### src/rtl/mem_arbiter.sv
// Two-master arbiter for one synchronous memory port: round-robin with a bounded burst.
// Define ARB_FIXED_PRIO_EN to give master 0 absolute priority instead.
module mem_arbiter #(
  parameter int ADDR_W    = 16,
  parameter int DATA_W    = 8,
  parameter int BURST_MAX = 4
) (
  input  logic              clk,
  input  logic              rst,
  input  logic              m0_req,
  input  logic              m0_we,
  input  logic [ADDR_W-1:0] m0_addr,
  input  logic [DATA_W-1:0] m0_wdata,
  output logic              m0_gnt,
  output logic              m0_rvalid,
  output logic [DATA_W-1:0] m0_rdata,
  input  logic              m1_req,
  input  logic              m1_we,
  input  logic [ADDR_W-1:0] m1_addr,
  input  logic [DATA_W-1:0] m1_wdata,
  output logic              m1_gnt,
  output logic              m1_rvalid,
  output logic [DATA_W-1:0] m1_rdata,
  output logic [ADDR_W-1:0] mem_addr,
  output logic [DATA_W-1:0] mem_do,
  output logic              mem_we,
  input  logic [DATA_W-1:0] mem_di
);

  localparam int CNT_W = $clog2(BURST_MAX + 1);
  localparam logic [CNT_W-1:0] CNT_SAT  = CNT_W'(BURST_MAX);
  localparam logic [CNT_W-1:0] CNT_LAST = CNT_W'(BURST_MAX - 1);

  typedef enum logic [1:0] {IDLE, OWN0, OWN1} state_e;

  state_e           state_q, state_d;
  logic             last1_q, last1_d;  // 1 when m1 was the last master served
  logic [CNT_W-1:0] burst_q, burst_d;
  logic             rvalid0_q, rvalid0_d;
  logic             rvalid1_q, rvalid1_d;

  logic own0, own1, acc0, acc1, burst_end;
  logic [CNT_W-1:0] burst_inc;

  assign own0 = (state_q == OWN0);
  assign own1 = (state_q == OWN1);
  assign acc0 = own0 & m0_req;
  assign acc1 = own1 & m1_req;

  always_comb begin
    mem_addr = '0;
    mem_do   = '0;
    if (own0) begin
      mem_addr = m0_addr;
      mem_do   = m0_wdata;
    end else if (own1) begin
      mem_addr = m1_addr;
      mem_do   = m1_wdata;
    end
  end

  assign mem_we = (acc0 & m0_we) | (acc1 & m1_we);

  // >= rather than == so a saturated owner still yields once the other master asks
  assign burst_end = (burst_q >= CNT_LAST);
  assign burst_inc = (burst_q == CNT_SAT) ? burst_q : burst_q + 1'b1;

  always_comb begin
    state_d   = state_q;
    last1_d   = last1_q;
    burst_d   = burst_q;
    rvalid0_d = acc0 & ~m0_we;
    rvalid1_d = acc1 & ~m1_we;
    case (state_q)
      IDLE: begin
        burst_d = '0;
        if (m0_req && m1_req) begin
`ifdef ARB_FIXED_PRIO_EN
          state_d = OWN0;
`else
          state_d = last1_q ? OWN0 : OWN1;
`endif
        end else if (m0_req) begin
          state_d = OWN0;
        end else if (m1_req) begin
          state_d = OWN1;
        end
      end
      OWN0: begin
        if (!m0_req) begin
          state_d = m1_req ? OWN1 : IDLE;
          last1_d = 1'b0;
          burst_d = '0;
        end
`ifndef ARB_FIXED_PRIO_EN
        else if (burst_end && m1_req) begin
          state_d = OWN1;
          last1_d = 1'b0;
          burst_d = '0;
        end
`endif
        else begin
          burst_d = burst_inc;
        end
      end
      OWN1: begin
        if (!m1_req) begin
          state_d = m0_req ? OWN0 : IDLE;
          last1_d = 1'b1;
          burst_d = '0;
        end
`ifdef ARB_FIXED_PRIO_EN
        else if (m0_req) begin
`else
        else if (burst_end && m0_req) begin
`endif
          state_d = OWN0;
          last1_d = 1'b1;
          burst_d = '0;
        end else begin
          burst_d = burst_inc;
        end
      end
      default: begin
        state_d = IDLE;
        burst_d = '0;
      end
    endcase
  end

  always_ff @(posedge clk or posedge rst) begin
    if (rst) begin
      state_q   <= IDLE;
      last1_q   <= 1'b1;
      burst_q   <= '0;
      rvalid0_q <= 1'b0;
      rvalid1_q <= 1'b0;
    end else begin
      state_q   <= state_d;
      last1_q   <= last1_d;
      burst_q   <= burst_d;
      rvalid0_q <= rvalid0_d;
      rvalid1_q <= rvalid1_d;
    end
  end

  assign m0_gnt    = own0;
  assign m1_gnt    = own1;
  assign m0_rvalid = rvalid0_q;
  assign m1_rvalid = rvalid1_q;
  assign m0_rdata  = rvalid0_q ? mem_di : '0;
  assign m1_rdata  = rvalid1_q ? mem_di : '0;

endmodule

### config.mk
export PLATFORM = asap7
export DESIGN_NAME = mem_arbiter
export DESIGN_NICKNAME = d
export VERILOG_FILES = /design/src/rtl/mem_arbiter.sv
export SDC_FILE = /design/constraint.sdc
export NUM_CORES = 1
export LEC_CHECK = 0
export ABC_CLOCK_PERIOD_IN_PS = 280
export BUFFER_PORTS_ARGS = -buffer_cell BUFx2_ASAP7_75t_R
export CORE_MARGIN = 1
export CORE_UTILIZATION = 35
export CORNER = TC
export CTS_BUF_LIST = BUFx16f_ASAP7_75t_R
export DETAILED_ROUTE_END_ITERATION = 8
export GPL_TIMING_DRIVEN = 0
export PLACE_DENSITY = 0.9
export SLEW_MARGIN = 5
export SYNTH_ARGS = -nofsm -noshare
export SYNTH_HDL_FRONTEND = slang
export SYNTH_SLANG_ARGS = --single-unit
### constraint.sdc
# times in ps, capacitances in fF
create_clock -name clk -period 280 [get_ports clk]
set_input_delay 42 -clock clk [delete_from_list [all_inputs] [get_ports clk]]
set_output_delay 42 -clock clk [all_outputs]
set_load 2 [all_outputs]
### Word-level counts from Yosys, hierarchy flattened

Index checks and enable logic that the tools add are counted.
Widths: inputs -> output; s select.

* memories: 0
* logic and storage cells: 57
* register bits: 8
* latch bits: 0
* output and inout bits: 45
* memory bits (writable): 0
* input port bits: 62
* bits in read-only memories: 0

* bitwise logic cells: 9
* equality and inequality tests: 6
* multipliers: 0
* order comparisons: 1
* reductions and logical operators: 7
* multiplexer cells: 28
* shifts and indexed selects: 0
* $add $sub $neg: 1
* div/mod/pow operators: 0

Operators with widths (count)
* $mux 16: 2
* $mux 8: 4
* $mux 2: 9
* $mux 3: 5
* $and 1x1->1: 6
* $ne 3x2->1 const B: 2
* $pmux 2 s3: 1
* $pmux 3 s2: 1
* $reduce_and 3->1: 2
* $mux 1: 5
* $ne 4x4->1 const B: 1
* $add 3x1->3 const B: 1
* $eq 3x3->1 const B: 1
* $ge 3x2->1 const B: 1
* $logic_and 1x1->1: 3
* $eq 2x1->1 const B: 1
* $eq 2x2->1 const B: 1
* $logic_not 2->1: 1
* $not 1->1: 2
* $pmux 1 s2: 1
* $reduce_bool 2->1: 1
* $or 1x1->1: 1

### Logic depth before layout (Yosys ltp)

Gate-level depths: netlist of the first run.

* depth after elaboration: 5
* mapped depth: 5
* mapped depth without buffers: 4

### Worst setup path after synthesis of the first run

No wires, ideal clock.

* path type: register to output
* start: register state_q[1]
* end: output port mem_addr[10]
* cell stages (with the launch flop): 5
* data required time: 238.0 ps
* setup slack: 47.5 ps
* buffers on the path: 1
* data arrival time: 190.5 ps
* cells stage by stage: DFFASRHQNx1 -> INVx2 -> NOR2x2 -> BUFx2 -> AO22x1

* elaborated cells on any way between the ends: 4
* those cells by class: eq/ne: 2; mux: 2

RTL lines
* from (decl): line 36 `state_e state_q, state_d;`
* from (signal assigned): line 139 `state_q <= state_d;`
* $eq 2x1->1: line 45 `assign own0 = (state_q == OWN0);`
* net m0_gnt: line 14 `output logic m0_gnt,`
* $mux 16: line 53 `if (own0) begin`
* to (decl): line 24 `output logic [ADDR_W-1:0] mem_addr,`

The timed path passes the listed nets, and every way through them passes these cells.

### Worst setup path after layout of the first run

* start: register state_q[0]
* end: output port mem_addr[0]

* word-level cells in the longest chain between the ends: 3
* elaborated cells on any way between the ends: 4
* those cells by class: eq/ne: 2; mux: 2

Ends and longest elaborated chain
* $eq 2x2->1: line 46 `assign own1 = (state_q == OWN1);`
* $mux 16: line 56 `end else if (own1) begin`
* $mux 16 *: line 53

Every way passes the cells marked *; elsewhere a longest branch is shown, timed or not.

==> results_tabular.tex, run 1 <==
\begin{tabular}{lr}
\hline
Metric & Value \\
\hline
\multicolumn{2}{l}{\textbf{Floorplan}} \\
Die outline area & 60.3 um2 \\
Effective utilization at floorplan & a little over a third \\
Vert. Die Dim & 7.77 um \\
\# IOs & around 110 \\
Die extent in x & about 7.8 um \\
Placeable core region & 32.5 um2 \\
Floorplan row count & 21 \\
\multicolumn{2}{l}{\textbf{Detailed routing}} \\
First drt pass iteration count & 2 \\
Total vias in the final route & $\sim$1500 \\
DRC & 0 \\
Routed WL per cell & 1.62 um \\
Wl on M2 & 121 um \\
Number of antenna-violating nets in the routed design & 0 \\
Routed length on M4 & about 55 um \\
Routed wire length on M3 & $\sim$160 um \\
Detail-routed via count per cell & 5.75 \\
DRC violation total after the first TritonRoute iteration & 26 \\
Total wire length after detailed routing & 411 um \\
\multicolumn{2}{l}{\textbf{Global route}} \\
Vias in the first global route & $\sim$1400 \\
First-pass GRT wire length & about 600 um \\
Total overflow reported by the global router & 0 \\
Pin count of the biggest net entering global routing & 11 \\
Gr usage total & 7.84\% \\
\multicolumn{2}{l}{\textbf{STA}} \\
Transition at the pin with the smallest max-transition slack & 70.7 ps \\
Highest clock rate & roughly 3700 MHz \\
Clock Skews & roughly 0.73 ps \\
Total of endpoints with negative setup slack in the final report & 0 \\
Max-Slew Margin vs Limit & between 70 and 80\% \\
Portion of the clock cycle consumed by the worst path in the final layout & a little over nine tenths \\
Shortest period the worst path allows & 274 ps \\
Setup repair after global routing missed its margin & no \\
Max Slew Vio Count & 0 \\
Setup TNS & 0 ps \\
Number of hold-slack violations in the final timing report & 0 \\
\multicolumn{2}{l}{\textbf{Placement}} \\
Estimated wirelength of the detail-placed design & 370 um \\
Routability cong. & 0.538 \\
Number of buffers inserted by port buffering & 105 \\
\multicolumn{2}{l}{\textbf{Synth}} \\
Library cell with the highest instance count after synthesis & AO22x1 \\
Area of the mapped netlist & around 12 um2 \\
Main flop type after synthesis & DFFASRHQNx1 \\
Top area cells in the synthesized netlist & AO22x1 (28\%), DFFASRHQNx1 (26\%), AND2x2 (15\%) \\
Unique cell type count in the Yosys netlist & 23 \\
Post-Synthesis Mean Instance Area & 0.124 um2 \\
Most area-hungry cell type in the Yosys netlist & AO22x1 \\
Most numerous cell types in the synthesized netlist & AO22x1 (25), AND2x2 (20), DFFASRHQNx1 (8), INVx1 (8), AND3x1 (5) \\
Part of the Yosys area used for sequential elements & 26.1\% \\
Async SR Flop Fraction & 100\% \\
Count of synthesis-stage warnings from yosys & 1 \\
Flops \& latches, synth & 8 \\
Area share of the largest cell type after synthesis & 28.2\% \\
Cells after Synth & 94 \\
\multicolumn{2}{l}{\textbf{Clocking}} \\
Hold bufs inserted after CTS & 0 \\
Clock root buffer & BUFx16f \\
CTS tree & built \\
Buffer levels on the longest clock path & 2 \\
TritonCTS Sinks & 8 \\
H-tree depth reported by CTS & 1 \\
Skew-Pair Late Insertion Delay & 34 ps \\
Clock-pin slew on the worst setup and hold paths & between 7 and 8 ps \\
Number of buffers created by CTS & 3 \\
Resize count post-CTS & 0 \\
\multicolumn{2}{l}{\textbf{Setup path}} \\
Highest-delay cell along the critical path & DFFASRHQNx1 \\
Setup crit start kind & flop \\
Crit path top cell by count & BUFx2 \\
Kind of capture point of the worst setup path & output pin \\
Required time of the critical path & 238 ps \\
Largest stage delay on the critical path & 53 ps \\
Worst Setup Path Type & flop to output pin \\
Endpoint arrival time on the critical path & between 200 and 250 ps \\
Maximum fanout count along the critical path & 10 \\
Cell-by-cell listing of the critical path & BUFx3, AND2x2, BUFx2, AO22x1, BUFx2 \\
\multicolumn{2}{l}{\textbf{Finish}} \\
Final net count & 275 \\
Finished Core Util & 67.7\% \\
Area growth, synth to finish & 88.7\% \\
Proportion of layout cells with a drive suffix above 1 & 68.7\% \\
Number of antenna cells inserted & 0 \\
\multicolumn{2}{l}{\textbf{Pwr}} \\
Power density over cell area & 9530 mW/mm2 \\
Leakage power & between 15 and 20 nW \\
Max VDD drop & 7.33 mV \\
\multicolumn{2}{l}{\textbf{Status}} \\
Status & completed \\
\multicolumn{2}{l}{\textbf{Worst hold path}} \\
Tightest Hold Check Type & primary input to asynchronous set/reset pin \\
\multicolumn{2}{l}{\textbf{Run}} \\
Total of max-cap violations & 0 \\
\hline
\end{tabular}
[cells by family (layout without fill, tap and decap cells)]
group / Yosys count / after routing / synth area share (%)
XOR/XNOR: 1 / 1 / 1.38
AO/OA/AOI/OAI: 36 / 36 / 39.2
AND/OR/NAND/NOR: 33 / 33 / 25.4
flip-flops: 8 / 8 / 26.1
other: 1 / 8 / 0.376
buffers and inverters: 15 / 125 / 7.52
[critical path: cells and delay by family (launching register included)]
kind,cells,cell delay (ps)
DFF,1,53
AOI/OAI and AO/OA,1,30
buffers and inverters,3,82
and+or+nand+nor,1,31
[stage by stage]
| step | power [mW] | area (um2) | cells | hold WS, ps | setup WS (ps) |
|---|---|---|---|---|---|
| after CTS | 0.209 | 21.9 | 252 | 23.4 | 2.82 |
| final | 0.209 | 22.0 | 253 | 23.5 | 6.29 |
| after global placement | 0.117 | 20.8 | 248 | 58.1 | 17.5 |
| after detailed placement | 0.118 | 20.8 | 248 | 58.9 | 16.1 |
| after floorplan | 0.0801 | 11.9 | 101 | 38.2 | 47.5 |
| after global routing | 0.215 | 22.0 | 253 | 23.9 | 0.0567 |
[cell type report]
type                    instances  area [um2]
multi-input cells              70        7.68
inverters                       9       0.408
repair buffers                107        7.83
well taps                      42        1.22
plain buffers                   6       0.467
flip-flops and latches          8        3.03
fillers                       179        10.5
clock buffers                   3       0.962
tie cells                       8       0.350
[path summary, 6_finish.rpt]
| check | from | end | slack [ps] | cells past startpoint |
|---|---|---|---|---|
| min in group clk | m0_we | m0_rvalid$_DFF_PP0_ | 32 | 3 |
| max in group asynchronous | rst | last1_q$_DFFE_PP1P_ | 218 | 2 |
| hold / removal | rst | burst_q[2]$_DFF_PP0_ | 23 | 2 |
| setup reg to reg | state_q[1]$_DFFE_PP0P_ | burst_q[2]$_DFF_PP0_ | 61 | 5 |
| setup / recovery | state_q[0]$_DFFE_PP0P_ | mem_addr[0] | 6 | 5 |
| hold reg to reg | last1_q$_DFFE_PP1P_ | last1_q$_DFFE_PP1P_ | 86 | 2 |
[power by group]
group | internal (mW) | switching [mW]
registers | 0.0275 | 0.00279
logic | 0.0475 | 0.0405
clock network | 0.0738 | 0.0171
total | 0.149 | 0.0604
[per-layer routing]
layer,track usage (%),vias up,part of all wire (%)
M7,0,-,0
M6,0,0,0
M5,5.81,0,18
M4,5.04,71,13
M3,14.3,131,39
M2,14.1,686,29
M1,-,568,-
[registers in the layout, indices dropped and copies added, names as in the netlist]
name       cells
state_q        2
m1_rvalid      1
burst_q        3
m0_rvalid      1
last1_q        1
[placed cells by master (no fill, tap or decap), drive strengths merged]
cell / count
XOR2: 1
AND3: 6
AND2: 20
OR2: 1
OA21: 2
OR3: 1
AO32: 2
AO22: 25
OAI21: 2
AO21: 1
BUF: 116
NAND2: 3
DFFASRHQN: 8
OAI22: 1
TIEHI: 8
INV: 9
AOI22: 1
OA211: 2
NOR2: 2
[timing repair]
| item | CTS | global route |
|---|---|---|
| endpoints found under the setup margin | 19 | 19 |
| pin swaps | 0 | 0 |
| setup buffers | 1 | 1 |
(Power assumes the default switching activity.)
==> inputs of run 2 (changes only) <==
- CELL_PAD_IN_SITES_DETAIL_PLACEMENT: not set -> 2
- CELL_PAD_IN_SITES_GLOBAL_PLACEMENT: not set -> 2
- CORE_UTILIZATION: 35 -> 17
- PLACE_DENSITY: 0.9 -> 0.89
- SLEW_MARGIN: 5 -> not set
==> run 2 against run 1 <==
Effect of this change:
- critical endpoint is now mem_addr[7]
- clock power rose by 0.6%
- first-iteration DRC count rose by 19%
- die area rose by 75%
- via count rose by 1.0%
- largest power group is now combinational logic
- count of clock-buffer cells in the layout did not move
- non-clock buffer count rose by 2
==> results_tabular.tex, run 2 (synthesis results as in run 1) <==
\begin{tabular}{lr}
\hline
Metric & Value \\
\hline
\multicolumn{2}{l}{\textbf{Global route}} \\
Vias in the first global route & 1589 (was 1445) \\
Gr usage total & 5.79\% (was 7.84\%) \\
First-pass GRT wire length & 788 um (was 600 um) \\
Pin count of the biggest net entering global routing & 11 (unchanged) \\
Global routing M2 resource utilization & 11.1\% (was 14.1\%) \\
GRT busiest layer & M2 (was M3) \\
M3 usage & 10.0\% (was 14.3\%) \\
M4 Resource Use GR & 4.08\% (was 5.04\%) \\
Total overflow reported by the global router & 0 (unchanged) \\
\multicolumn{2}{l}{\textbf{Setup path}} \\
Slack of the worst reg-to-reg path & 61 ps (about the same) \\
End of the worst register-to-register path & burst\_q[0]\$\_DFF\_PP0\_ (was burst\_q[2]\$\_DFF\_PP0\_) \\
Setup crit start kind & flop (unchanged) \\
Timing startpoint of the critical path & state\_q[1]\$\_DFFE\_PP0P\_ (was state\_q[0]\$\_DFFE\_PP0P\_) \\
Endpoint arrival time on the critical path & 227 ps (was 232 ps) \\
Kind of capture point of the worst setup path & output pin (unchanged) \\
Crit Reg-Reg Startpoint & state\_q[1]\$\_DFFE\_PP0P\_ (unchanged) \\
Maximum fanout count along the critical path & 10 (unchanged) \\
Timing endpoint of the critical path & mem\_addr[7] (was mem\_addr[0]) \\
Number of cells on the worst reg-to-reg path & 5 (unchanged) \\
Worst Setup Path Type & flop to output pin (unchanged) \\
Required time of the critical path & 238 ps (about the same) \\
\multicolumn{2}{l}{\textbf{Placement}} \\
Number of buffers inserted by port buffering & 105 (unchanged) \\
Count of placed standard cells including taps & 266 (was 248) \\
Estimated wirelength of the detail-placed design & 443 um (was 370 um) \\
Routability cong. & 0.564 (was 0.538) \\
\multicolumn{2}{l}{\textbf{Pwr}} \\
Share of power burned in the clock network & 42.7\% (was 43.4\%) \\
Sw Ratio & 29.3\% (was 28.9\%) \\
Power density over cell area & 9390 mW/mm2 (was 9530 mW/mm2) \\
Sequential Power Share & 14.2\% (was 14.5\%) \\
Net switching component of the power & 62.6 uW (was 60.4 uW) \\
Leakage power & 19.7 nW (was 19.3 nW) \\
Internal power consumption & 151 uW (was 149 uW) \\
Combinational Power Share & 43.1\% (was 42.1\%) \\
Max VDD drop & 2.44 mV (was 7.33 mV) \\
\multicolumn{2}{l}{\textbf{Detailed routing}} \\
DRC violation total after the first TritonRoute iteration & 31 (was 26) \\
Detail-routed via count per cell & 5.39 (was 5.75) \\
Routed length on M4 & 75 um (was 55 um) \\
Total wire length after detailed routing & 499 um (was 411 um) \\
Number of antenna-violating nets in the routed design & 0 (unchanged) \\
First drt pass iteration count & 2 (unchanged) \\
Wl on M2 & 180 um (was 121 um) \\
Routed wire length on M3 & 198 um (was 159 um) \\
Routed WL per cell & 1.83 um (was 1.62 um) \\
Total vias in the final route & 1471 (was 1456) \\
DRC & 0 (unchanged) \\
\multicolumn{2}{l}{\textbf{Finish}} \\
Commonest non-fill, non-tap cell in the layout & BUFx2 (unchanged) \\
Final net count & 277 (was 275) \\
Area growth, synth to finish & 95.6\% (was 88.7\%) \\
Largest Register & burst\_q (unchanged) \\
Proportion of layout cells with a drive suffix above 1 & 69.0\% (was 68.7\%) \\
Number of flip-flops in the largest register & 3 (unchanged) \\
Leading cell types in the layout, fill and taps excluded & BUFx2 (106), AO22x1 (25), AND2x2 (19), BUFx3 (9) (was BUFx2 (109), AO22x1 (25), AND2x2 (20)) \\
Registers with the most flip-flops & burst\_q (3), state\_q (2) (unchanged) \\
Number of antenna cells inserted & 0 (unchanged) \\
Finished Core Util & 34.2\% (was 67.7\%) \\
Fill cells & 448 (was 179) \\
Count of non-filler cells in the finished layout & 273 (was 253) \\
\multicolumn{2}{l}{\textbf{Run}} \\
Total of max-cap violations & 0 (unchanged) \\
\multicolumn{2}{l}{\textbf{Floorplan}} \\
Die extent in x & 10.3 um (was 7.77 um) \\
Die outline area & 106 um2 (was 60.3 um2) \\
Vert. Die Dim & 10.3 um (was 7.77 um) \\
\# IOs & 107 (unchanged) \\
Placeable core region & 66.5 um2 (was 32.5 um2) \\
Effective utilization at floorplan & 17.5\% (was 35.8\%) \\
Floorplan row count & 30 (was 21) \\
\multicolumn{2}{l}{\textbf{STA}} \\
Highest clock rate & 3710 MHz (was 3650 MHz) \\
Number of hold-slack violations in the final timing report & 0 (unchanged) \\
Max Slew Vio Count & 0 (unchanged) \\
Setup repair after global routing missed its margin & no (unchanged) \\
Transition at the pin with the smallest max-transition slack & 73.0 ps (was 70.7 ps) \\
Max-Slew Margin vs Limit & 77.2\% (was 77.9\%) \\
Shortest period the worst path allows & 269 ps (was 274 ps) \\
Total of endpoints with negative setup slack in the final report & 0 (unchanged) \\
Setup TNS & 0 ps (unchanged) \\
Portion of the clock cycle consumed by the worst path in the final layout & 96.2\% (was 97.8\%) \\
Clock Skews & 1.04 ps (was 0.726 ps) \\
\multicolumn{2}{l}{\textbf{Clocking}} \\
TritonCTS Sinks & 8 (unchanged) \\
Clock-pin slew on the worst setup and hold paths & 7 ps (about the same) \\
Skew-Pair Late Insertion Delay & 34 ps (about the same) \\
H-tree depth reported by CTS & 1 (unchanged) \\
Buffer levels on the longest clock path & 2 (unchanged) \\
Number of buffers created by CTS & 3 (unchanged) \\
Clock root buffer & BUFx16f (unchanged) \\
CTS tree & built (unchanged) \\
\multicolumn{2}{l}{\textbf{Status}} \\
Status & completed (unchanged) \\
\multicolumn{2}{l}{\textbf{Worst hold path}} \\
Tightest Hold Check Type & primary input to asynchronous set/reset pin (unchanged) \\
\hline
\end{tabular}
## run 2: changes by cell type in the layout (fill, tap and decap cells not counted)
cell / change
BUFx3: +5
BUFx2: -3
AND2x2: -1
AND2x4: +1
## run 2: cell type report
class                           count  area [um2]  share of cell area (%)
Buffer                              6       0.510                    2.24
Tie cell                            8       0.350                    1.54
Tap cell                           60        1.75                    7.69
Timing Repair Buffer              109        8.00                    35.2
Inverter                            9       0.408                    1.79
Multi-Input combinational cell     70        7.74                    34.0
Sequential cell                     8        3.03                    13.3
Clock buffer                        3       0.962                    4.23
## run 2: worst max-delay path: stages (launching register included)
cell,delay [ps]
DFFASRHQNx1,65
INVx2,23
NOR2x2,22
BUFx3,30
AO22x1,28
BUFx2,23
## run 2: metal layers
layer  share of wire (%)  up-vias
M2                    36      732
M7                     0        -
M5                   9.0        0
M4                    15       44
M6                     0        0
M1                     -      572
M3                    40      123
## run 2: power by group through the flow
stage	logic, mW	registers (mW)	clock network [mW]
2_1_floorplan	0.0494	0.0306	0
3_3_place_gp	0.0867	0.0311	0
3_5_place_dp	0.0879	0.0312	0
4_1_cts	0.0904	0.0303	0.0919
5_1_grt	0.0975	0.0305	0.0938
6_report	0.0921	0.0303	0.0913
## run 2: how the worst min path moves through the flow
stage,endpoint,cells past startpoint,startpoint
2_1_floorplan,burst_q[0]$_DFF_PP0_,1,rst
3_3_place_gp,m0_rvalid$_DFF_PP0_,2,rst
3_5_place_dp,m0_rvalid$_DFF_PP0_,2,rst
4_1_cts,burst_q[0]$_DFF_PP0_,2,rst
5_1_grt,m0_rvalid$_DFF_PP0_,2,rst
6_report,burst_q[0]$_DFF_PP0_,2,rst
## run 2: metrics by stage
step	power, mW	area, um2	worst slack [ps]	hold slack [ps]
CTS	0.213	22.5	1.09	24.3
floorplan	0.0801	11.9	47.5	38.2
detailed placement	0.119	21.3	11.7	60.5
finish	0.214	22.8	10.6	24.4
global route	0.222	22.8	2.68	25.7
global placement	0.118	21.3	15.0	59.3
## run 2: timing repair
item | in CTS | in global routing
setup buffers | 2 | 2
pin swaps | 0 | 0
hold buffers | 0 | 0
gates resized for setup | 0 | 4
setup endpoints to repair | 19 | 19
==> inputs of run 3 (changes only) <==
==> constraint.sdc (replaced) <==
# times in ps, capacitances in fF
create_clock -name clk -period 280 [get_ports clk]
set_input_delay 14 -clock clk [delete_from_list [all_inputs] [get_ports clk]]
set_output_delay 14 -clock clk [all_outputs]
set_load 2 [all_outputs]
==> run 3 against run 2 <==
Effect of this change:
- combinational power down 4.0%
- global-route usage about the same
- design area down 1.3%
- largest cell class unchanged
- count of clock-buffer cells in the layout unchanged
- utilization down 0.44 points
==> results_tabular.tex, run 3 (synthesis results as in run 1) <==
\begin{tabular}{lr}
\hline
Metric & Value \\
\hline
\multicolumn{2}{l}{\textbf{Status}} \\
Status & completed (unchanged) \\
\multicolumn{2}{l}{\textbf{STA}} \\
Number of hold-slack violations in the final timing report & 0 (unchanged) \\
Transition at the pin with the smallest max-transition slack & 73.2 ps (was 73.0 ps) \\
Max Slew Vio Count & 0 (unchanged) \\
Shortest period the worst path allows & 264 ps (was 269 ps) \\
Total of endpoints with negative setup slack in the final report & 0 (unchanged) \\
Setup TNS & 0 ps (unchanged) \\
Clock Skews & 0.928 ps (was 1.04 ps) \\
Setup WS post-layout & 15.9 ps (was 10.6 ps) \\
Setup repair after global routing missed its margin & no (unchanged) \\
Portion of the clock cycle consumed by the worst path in the final layout & 94.3\% (was 96.2\%) \\
Highest clock rate & 3790 MHz (was 3710 MHz) \\
Max-Slew Margin vs Limit & 77.1\% (was 77.2\%) \\
\multicolumn{2}{l}{\textbf{Finish}} \\
Multi-input gate area in the final layout & 7.68 um2 (was 7.74 um2) \\
Finished Core Util & 33.8\% (was 34.2\%) \\
Leading cell types in the layout, fill and taps excluded & BUFx2 (110), AO22x1 (25), AND2x2 (20) (was BUFx2 (106), AO22x1 (25), AND2x2 (19), BUFx3 (9)) \\
Commonest non-fill, non-tap cell in the layout & BUFx2 (unchanged) \\
Number of flip-flops in the largest register & 3 (unchanged) \\
Area growth, synth to finish & 93.1\% (was 95.6\%) \\
Area occupied by registers & 3.03 um2 (unchanged) \\
Proportion of layout cells with a drive suffix above 1 & 68.7\% (was 69.0\%) \\
Fill cells & 448 (unchanged) \\
Largest Register & burst\_q (unchanged) \\
Registers with the most flip-flops & burst\_q (3), state\_q (2) (unchanged) \\
Final net count & 275 (was 277) \\
Number of antenna cells inserted & 0 (unchanged) \\
\multicolumn{2}{l}{\textbf{Pwr}} \\
Power Total & 210 uW (was 214 uW) \\
Power density over cell area & 9350 mW/mm2 (was 9390 mW/mm2) \\
Leakage power & 19.2 nW (was 19.7 nW) \\
Max VDD drop & 2.39 mV (was 2.44 mV) \\
\multicolumn{2}{l}{\textbf{Worst hold path}} \\
Count of cells along the worst hold path & 3 \\
Tightest Hold Check Type & primary input to flop (was primary input to asynchronous set/reset pin) \\
\multicolumn{2}{l}{\textbf{Setup path}} \\
Endpoint arrival time on the critical path & 250 ps (was 227 ps) \\
Slack of the worst reg-to-reg path & 63 ps (was 61 ps) \\
Crit path top cell by count & BUFx2 \\
End of the worst register-to-register path & burst\_q[0]\$\_DFF\_PP0\_ (unchanged) \\
Timing endpoint of the critical path & mem\_addr[5] (was mem\_addr[7]) \\
Required time of the critical path & 266 ps (was 238 ps) \\
Timing startpoint of the critical path & state\_q[1]\$\_DFFE\_PP0P\_ (unchanged) \\
Worst Setup Path Type & flop to output pin (unchanged) \\
Maximum fanout count along the critical path & 10 (unchanged) \\
Cell count along the critical path & 5 (unchanged) \\
Setup crit start kind & flop (unchanged) \\
Kind of capture point of the worst setup path & output pin (unchanged) \\
Largest stage delay on the critical path & 71 ps (was 65 ps) \\
Largest delay contributor family on the critical path & buffers and inverters (unchanged) \\
Number of cells on the worst reg-to-reg path & 4 (was 5) \\
Crit Reg-Reg Startpoint & burst\_q[1]\$\_DFF\_PP0\_ (was state\_q[1]\$\_DFFE\_PP0P\_) \\
Critical path buffer and inverter count & 3 (unchanged) \\
Highest-delay cell along the critical path & DFFASRHQNx1 (unchanged) \\
Cell-by-cell listing of the critical path & INVx2, AND2x2, BUFx2, AO22x1, BUFx2 (was INVx2, NOR2x2, BUFx3, AO22x1, BUFx2) \\
\multicolumn{2}{l}{\textbf{Floorplan}} \\
\# IOs & 107 (unchanged) \\
Vert. Die Dim & 10.3 um (unchanged) \\
Floorplan row count & 30 (unchanged) \\
Die outline area & 106 um2 (unchanged) \\
Effective utilization at floorplan & 17.5\% (unchanged) \\
Placeable core region & 66.5 um2 (unchanged) \\
Die extent in x & 10.3 um (unchanged) \\
\multicolumn{2}{l}{\textbf{Global route}} \\
Gr usage total & 5.78\% (was 5.79\%) \\
Total overflow reported by the global router & 0 (unchanged) \\
Pin count of the biggest net entering global routing & 11 (unchanged) \\
First-pass GRT wire length & 788 um (unchanged) \\
Vias in the first global route & 1581 (was 1589) \\
\multicolumn{2}{l}{\textbf{Run}} \\
Total of max-cap violations & 0 (unchanged) \\
\multicolumn{2}{l}{\textbf{Detailed routing}} \\
DRC violation total after the first TritonRoute iteration & 31 (unchanged) \\
First drt pass iteration count & 2 (unchanged) \\
Routed wire length on M3 & 197 um (was 198 um) \\
Detail-routed via count per cell & 5.38 (was 5.39) \\
Routed WL per cell & 1.84 um (was 1.83 um) \\
Total wire length after detailed routing & 498 um (was 499 um) \\
Number of antenna-violating nets in the routed design & 0 (unchanged) \\
Routed length on M4 & 77 um (was 75 um) \\
DRC & 0 (unchanged) \\
Wl on M2 & 179 um (was 180 um) \\
Total vias in the final route & 1457 (was 1471) \\
\multicolumn{2}{l}{\textbf{Clocking}} \\
Resize count post-CTS & 0 (unchanged) \\
H-tree depth reported by CTS & 1 (unchanged) \\
Clock root buffer & BUFx16f (unchanged) \\
CTS tree & built (unchanged) \\
Buffer levels on the longest clock path & 2 (unchanged) \\
TritonCTS Sinks & 8 (unchanged) \\
Number of buffers created by CTS & 3 (unchanged) \\
Clock-pin slew on the worst setup and hold paths & 7 ps (about the same) \\
Skew-Pair Late Insertion Delay & 34 ps (about the same) \\
\multicolumn{2}{l}{\textbf{Placement}} \\
Place WS & 39.7 ps (was 11.7 ps) \\
Routability cong. & 0.564 (unchanged) \\
Number of buffers inserted by port buffering & 105 (unchanged) \\
Estimated wirelength of the detail-placed design & 443 um (unchanged) \\
\hline
\end{tabular}
[run 3: changes by cell type in the layout (fill, tap and decap cells not counted), sizes merged]
cell	change
BUF	-2
[run 3: worst min-delay path by stage]
stage | from | end | slack [ps]
global route | m0_we | m0_rvalid$_DFF_PP0_ | 6
CTS | m0_we | m0_rvalid$_DFF_PP0_ | 4
finish | m0_we | m0_rvalid$_DFF_PP0_ | 5
floorplan | rst | burst_q[0]$_DFF_PP0_ | 10
global placement | rst | m0_rvalid$_DFF_PP0_ | 31
detailed placement | rst | m0_rvalid$_DFF_PP0_ | 33
[run 3: stage by stage]
stage | instance area [um2] | hold WS, ps | cells
3_3_place_gp | 21.3 | 31.3 | 266
5_1_grt | 22.5 | 5.79 | 271
2_1_floorplan | 11.9 | 10.2 | 101
6_report | 22.5 | 4.65 | 271
3_5_place_dp | 21.3 | 32.5 | 266
4_1_cts | 22.4 | 4.46 | 270
[run 3: where the power goes]
part / internal, mW / switching [mW]
clock: 0.0738 / 0.0174
combinational: 0.0471 / 0.0413
sequential: 0.0275 / 0.00303
total: 0.148 / 0.0617
[run 3: worst register-to-register path, stage by stage (launching register included)]
cell and delay (ps):
DFFASRHQNx1 71, OAI21x1 44, NAND2x1 18, AO32x1 38
OA211x2 41
[run 3: what timing repair did]
action / 4_1_cts / 5_1_grt
endpoints found under the setup margin: 0 / 19
hold endpoints to repair: 7 / 0
setup buffers: 0 / 1
hold buffers: 1 / 0
[run 3: metal layers]
metal	global-route usage (%)	vias up	share of wire, %
M7	0	-	0
M6	0	0	0
M5	3.50	0	8.6
M4	4.19	44	15
M3	10.1	123	40
M2	10.9	722	36
M1	-	568	-
[run 3: final cells by class]
type                       count  share of cell area, %
multi-input combinational     70                   34.2
tie                            8                   1.56
inverter                       9                   1.82
tap                           60                   7.79
buffer                         6                   2.08
timing repair buffer         107                   34.8
clock buffer                   3                   4.28
sequential                     8                   13.5
